===== src/rtl/addsub_seq_ctrl.sv =====
// addsub_seq_ctrl: W-bit add/subtract performed nibble-serially through a
// single 4-bit adder/subtractor, LSB nibble first, under IDLE/RUN/DONE control.
module addsub_seq_ctrl #(
  parameter int NIBBLES = 4
) (
  input  logic                 clk,
  input  logic                 rst_n,
  input  logic                 start,
  input  logic                 mode,
  input  logic [4*NIBBLES-1:0] a,
  input  logic [4*NIBBLES-1:0] b,
  output logic                 busy,
  output logic                 done,
  output logic [4*NIBBLES-1:0] sum,
  output logic                 co,
  output logic                 v
);

  localparam int W     = 4 * NIBBLES;
  localparam int IDX_W = (NIBBLES > 1) ? $clog2(NIBBLES) : 1;
  localparam logic [IDX_W-1:0] LAST_IDX = IDX_W'(NIBBLES - 1);

  typedef enum logic [1:0] {
    IDLE,
    RUN,
    DONE
  } state_t;

  state_t state;
  state_t state_next;

  logic [IDX_W-1:0] idx;
  logic             carry;
  logic             mode_reg;
  logic [W-1:0]     a_reg;
  logic [W-1:0]     b_reg;
  logic [W-1:0]     shadow;

  logic [3:0]       a_nib;
  logic [3:0]       b_nib;
  logic [3:0]       nib_sum;
  logic             nib_co;
  logic [3:0]       low_sum;
  logic             msb_cin;
  logic             last_pass;
  logic [W-1:0]     shadow_merged;

  // Nibble adder: B is inverted in subtract mode, with the initial carry = mode
  // supplying the +1. The carry into bit 3 of the final nibble is the carry
  // into the word MSB, which together with the carry out gives signed overflow.
  always_comb begin
    a_nib         = a_reg[{idx, 2'b00} +: 4];
    b_nib         = b_reg[{idx, 2'b00} +: 4] ^ {4{mode_reg}};
    {nib_co, nib_sum} = {1'b0, a_nib} + {1'b0, b_nib} + {4'b0000, carry};
    low_sum       = {1'b0, a_nib[2:0]} + {1'b0, b_nib[2:0]} + {3'b000, carry};
    msb_cin       = low_sum[3];
    last_pass     = (idx == LAST_IDX);
    shadow_merged = shadow;
    shadow_merged[{idx, 2'b00} +: 4] = nib_sum;
  end

  // State register.
  always_ff @(posedge clk or negedge rst_n) begin
    if (!rst_n) begin
      state <= IDLE;
    end else begin
      state <= state_next;
    end
  end

  // Next-state logic and status outputs; busy covers RUN and DONE.
  always_comb begin
    state_next = state;
    busy       = 1'b0;
    done       = 1'b0;
    case (state)
      IDLE: begin
        if (start) begin
          state_next = RUN;
        end
      end
      RUN: begin
        busy = 1'b1;
        if (last_pass) begin
          state_next = DONE;
        end
      end
      DONE: begin
        busy       = 1'b1;
        done       = 1'b1;
        state_next = IDLE;
      end
      default: state_next = IDLE;
    endcase
  end

  // Datapath: latch operands on accept, one nibble per RUN cycle, and publish
  // sum/co/v on the final pass so they appear together with the done pulse.
  always_ff @(posedge clk or negedge rst_n) begin
    if (!rst_n) begin
      idx      <= '0;
      carry    <= 1'b0;
      mode_reg <= 1'b0;
      a_reg    <= '0;
      b_reg    <= '0;
      shadow   <= '0;
      sum      <= '0;
      co       <= 1'b0;
      v        <= 1'b0;
    end else begin
      case (state)
        IDLE: begin
          if (start) begin
            a_reg    <= a;
            b_reg    <= b;
            mode_reg <= mode;
            idx      <= '0;
            carry    <= mode;
          end
        end
        RUN: begin
          shadow <= shadow_merged;
          carry  <= nib_co;
          idx    <= idx + 1'b1;
          if (last_pass) begin
            sum <= shadow_merged;
            co  <= nib_co;
            v   <= nib_co ^ msb_cin;
          end
        end
        default: begin
        end
      endcase
    end
  end

endmodule


===== config.mk =====
export PLATFORM = asap7
export DESIGN_NAME = addsub_seq_ctrl
export DESIGN_NICKNAME = d
export VERILOG_FILES = /design/src/rtl/addsub_seq_ctrl.sv
export SDC_FILE = /design/constraint.sdc
export NUM_CORES = 1
export LEC_CHECK = 0
export BUFFER_PORTS_ARGS = -buffer_cell BUFx4_ASAP7_75t_R
export CORE_UTILIZATION = 55
export CORNER = TC
export CTS_CLUSTER_SIZE = 28
export DETAILED_ROUTE_END_ITERATION = 16
export GPL_TIMING_DRIVEN = 0
export MAX_ROUTING_LAYER = M5
export PLACE_DENSITY = 0.78
export RECOVER_POWER = 50
export SLEW_MARGIN = 10
export SYNTH_ARGS = -nofsm -noshare
export SYNTH_HDL_FRONTEND = slang
export SYNTH_SLANG_ARGS = --single-unit

===== constraint.sdc =====
# times in ps, capacitances in fF
create_clock -name clk -period 890 [get_ports clk]
set_input_delay 178 -clock clk [delete_from_list [all_inputs] [get_ports clk]]
set_output_delay 178 -clock clk [all_outputs]
set_load 3 [all_outputs]

==> impl_metrics.toml <==
[power]
p_comb_share_pct = 61.9
switchingPower_uw = 255
power_density_mw_per_mm2 = 9680
power.leakage_nw = 41.4
peakVddDrop_mv = 2.84
sw_frac_of_total_pct = 40.9
seqPwrFrac_pct = 30.0
total_power_uw = 624
clockPowerShare_pct = 8.1
p_int_uw = 369

[yosys]
syn-cell-area_sq_um = 52.6
yosysWarnings = 1
synthCells = 349
synthDistinctLibCells = 31
synth_compound_area_share_pct = 23.7
synth_seq_cells = 68
synthXorXnorAreaFrac_pct = 2.14
synthAdderAreaFrac_pct = 0.776
yosys.area_share.simple_pct = 17.8
synth_comb_area_leader = "compound AO/OA/AOI/OAI gates"
synth.avg_cell_area_sq_um = 0.151
yosysSeqAreaShare_pct = 49.0

[timing]
skew_ps = 6.69
hold_violations = 0
report.final.slew_viol_count = 0
tns_ps = 0
final.min_clock_period_ps = 528
max_freq_mhz = 1890
rsz0062_at_grt = "false"
period_share_pct = 59.3
setup_viol = 0
worst_pin_slew_ps = 293
slew-limit-headroom_pct = 8.57

[floorplanning]
io_pins = 56
die_area_sq_um = 139
start_util_pct = 57.2
die_h_um = 11.8
die_w_um = 11.8
core.rowCount = 35
core_sq_um = 91.9

[place]
dpl.hpwl_um = 702
gp_congestion = 0.607
placed_area_sq_um = 63.2
place.port_buffers = 55

[routing]
initialDrtViolationCount = 111
m3_length_um = 468
m2_length_um = 342
drtAntennaViolNets = 0
drcViolationCount = 0
wl_per_cell_um = 1.63
wirelength_um = 910
drt_first_pass_iters = 4
viasPerCell = 6.17
m4_length_um = 69
num_vias = 3434

[finish]
areaGrowthSynthToFinish_pct = 22.5
fillerInstances = 495
layout_common_cells = "DFFASRHQNx1 (68), TIEHIx1 (68), BUFx4 (54)"
drive_above_1_share_pct = 34.9
design_area_sq_um = 64.4
antennaDiodeCount = 0
nets = 520

[clocking]
clkSlewWorstSetupHoldPaths_ps = 38
cts.sinks = 68
clk_latency_ps = 64
cts_tree = "built"
cts_resized = 0
clk_path_buf_depth = 2
cts-root-buf = "BUFx2"
htree_levels = 3
cts_made_buffers = 9
ctsHoldBuffers = 0
cts_setup_buffers = 0

[status]
run_status = "completed"

[critical_path]
path_class = "reg -> reg"
rrSetupSlack_ps = 362
arrival_ps = 574
worst_setup_path_end_kind = "register"
required_ps = 936
cp-start-kind = "register"
cp_max_fo = 10

[global_route]
grt_pass1_vias = 3382
grt_pass1_wl_um = 1520
grt_usage_pct = 11.1
grt_max_degree = 69
grt_overflow = 0

[run]
cap_violations = 0

[worst_hold_path]
hold_class = "reg -> reg"
==> cell families after synthesis <==
kind of cell,count (synthesis)
flops,68
simple gates,106
buf+inv,57
xor+xnor,7
other cells,1
fa+ha+maj,2
compound gates,108
==> through the flow <==
step	std cells	hold WS, ps	setup WS [ps]	utilization, %
global placement	541	56.7	383	68.8
floorplan	416	54.8	415	-
finish	557	54.9	362	70.1
global route	557	56.5	350	70.1
CTS	557	54.9	363	70.2
detailed placement	541	57.5	376	68.8
==> path summary, 6_finish.rpt <==
kind / from / endpoint / cells after the start
min in group asynchronous: rst_n / sum[3] / 1
hold / removal: sum[14] / sum[14] / 1
max in group asynchronous: rst_n / b_reg[7] / 1
setup / recovery: idx[0] / v / 14
setup reg to reg: idx[0] / v / 14
hold reg to reg: sum[14] / sum[14] / 1
==> synth_stat cells <==
| cell type | number | share of area [%] |
|---|---|---|
| DFFASRHQNx1 | 68 | 49 |
| AO21x1 | 48 | 8.0 |
| NOR2x1 | 36 | 6.0 |
| INVx1 | 33 | 2.7 |
| NAND2x1 | 29 | 4.8 |
| OA21x2 | 25 | 4.9 |
| AND2x2 | 21 | 3.5 |
| BUFx2 | 18 | 2.5 |
| OR3x1 | 10 | 1.7 |
| AO211x2 | 9 | 4.0 |
| OA211x2 | 8 | 1.8 |
| XNOR2x2 | 6 | 1.8 |
| AOI211x1 | 5 | 1.7 |
| AND3x1 | 4 | 0.67 |
| OAI21x1 | 4 | 0.89 |
| OR2x2 | 4 | 0.67 |
| BUFx6f | 3 | 0.83 |
| OAI22x1 | 3 | 0.83 |
| AO22x1 | 2 | 0.50 |
| FAx1 | 2 | 0.78 |
| AND4x1 | 1 | 0.19 |
| AO221x1 | 1 | 0.28 |
| AOI21x1 | 1 | 0.22 |
| AOI221x1 | 1 | 0.39 |
| BUFx3 | 1 | 0.17 |
| INVx2 | 1 | 0.11 |
| INVx4 | 1 | 0.17 |
| NOR3x1 | 1 | 0.31 |
| OA22x2 | 1 | 0.28 |
| TIEHIx1 | 1 | 0.083 |
| XOR2x2 | 1 | 0.31 |
==> critical path, cell delays in order, from the launching register on <==
cell and delay (ps):
DFFASRHQNx1 79, BUFx2 42, BUFx2 41, OR2x2 32, OAI21x1 9, AO21x1 23
XNOR2x2 37, FAx1 39, FAx1 41, INVx1 22, AND3x1 32, OA211x2 30
AOI221x1 24, XNOR2x2 38, AO21x1 18
==> power groups by stage <==
stage	Combinational, mW	Clock [mW]	Sequential, mW
after detailed placement	0.387	0	0.190
final	0.386	0.0504	0.187
after global routing	0.405	0.0539	0.190
after global placement	0.383	0	0.190
after floorplan	0.326	0	0.187
after CTS	0.388	0.0508	0.187
==> layer usage <==
metal	part of all wire (%)	global-route usage, %
M2	38	18.7
M3	51	18.1
M4	7.6	1.93
M5	3.3	2.60
M6	0	-
M7	0	-
==> final cells by class <==
class                      count  area, sq um  area share [%]
sequential                    68         25.8            40.0
multi-input combinational    223         23.3            36.2
timing repair buffer          55         5.58            8.67
tie                           68         2.97            4.62
tap                           70         2.04            3.17
buffer                        22         1.84            2.85
inverter                      35         1.59            2.47
clock buffer                   9        0.656            1.02
clock inverter                 7        0.627           0.973
Power figures use the tool's default switching activity.
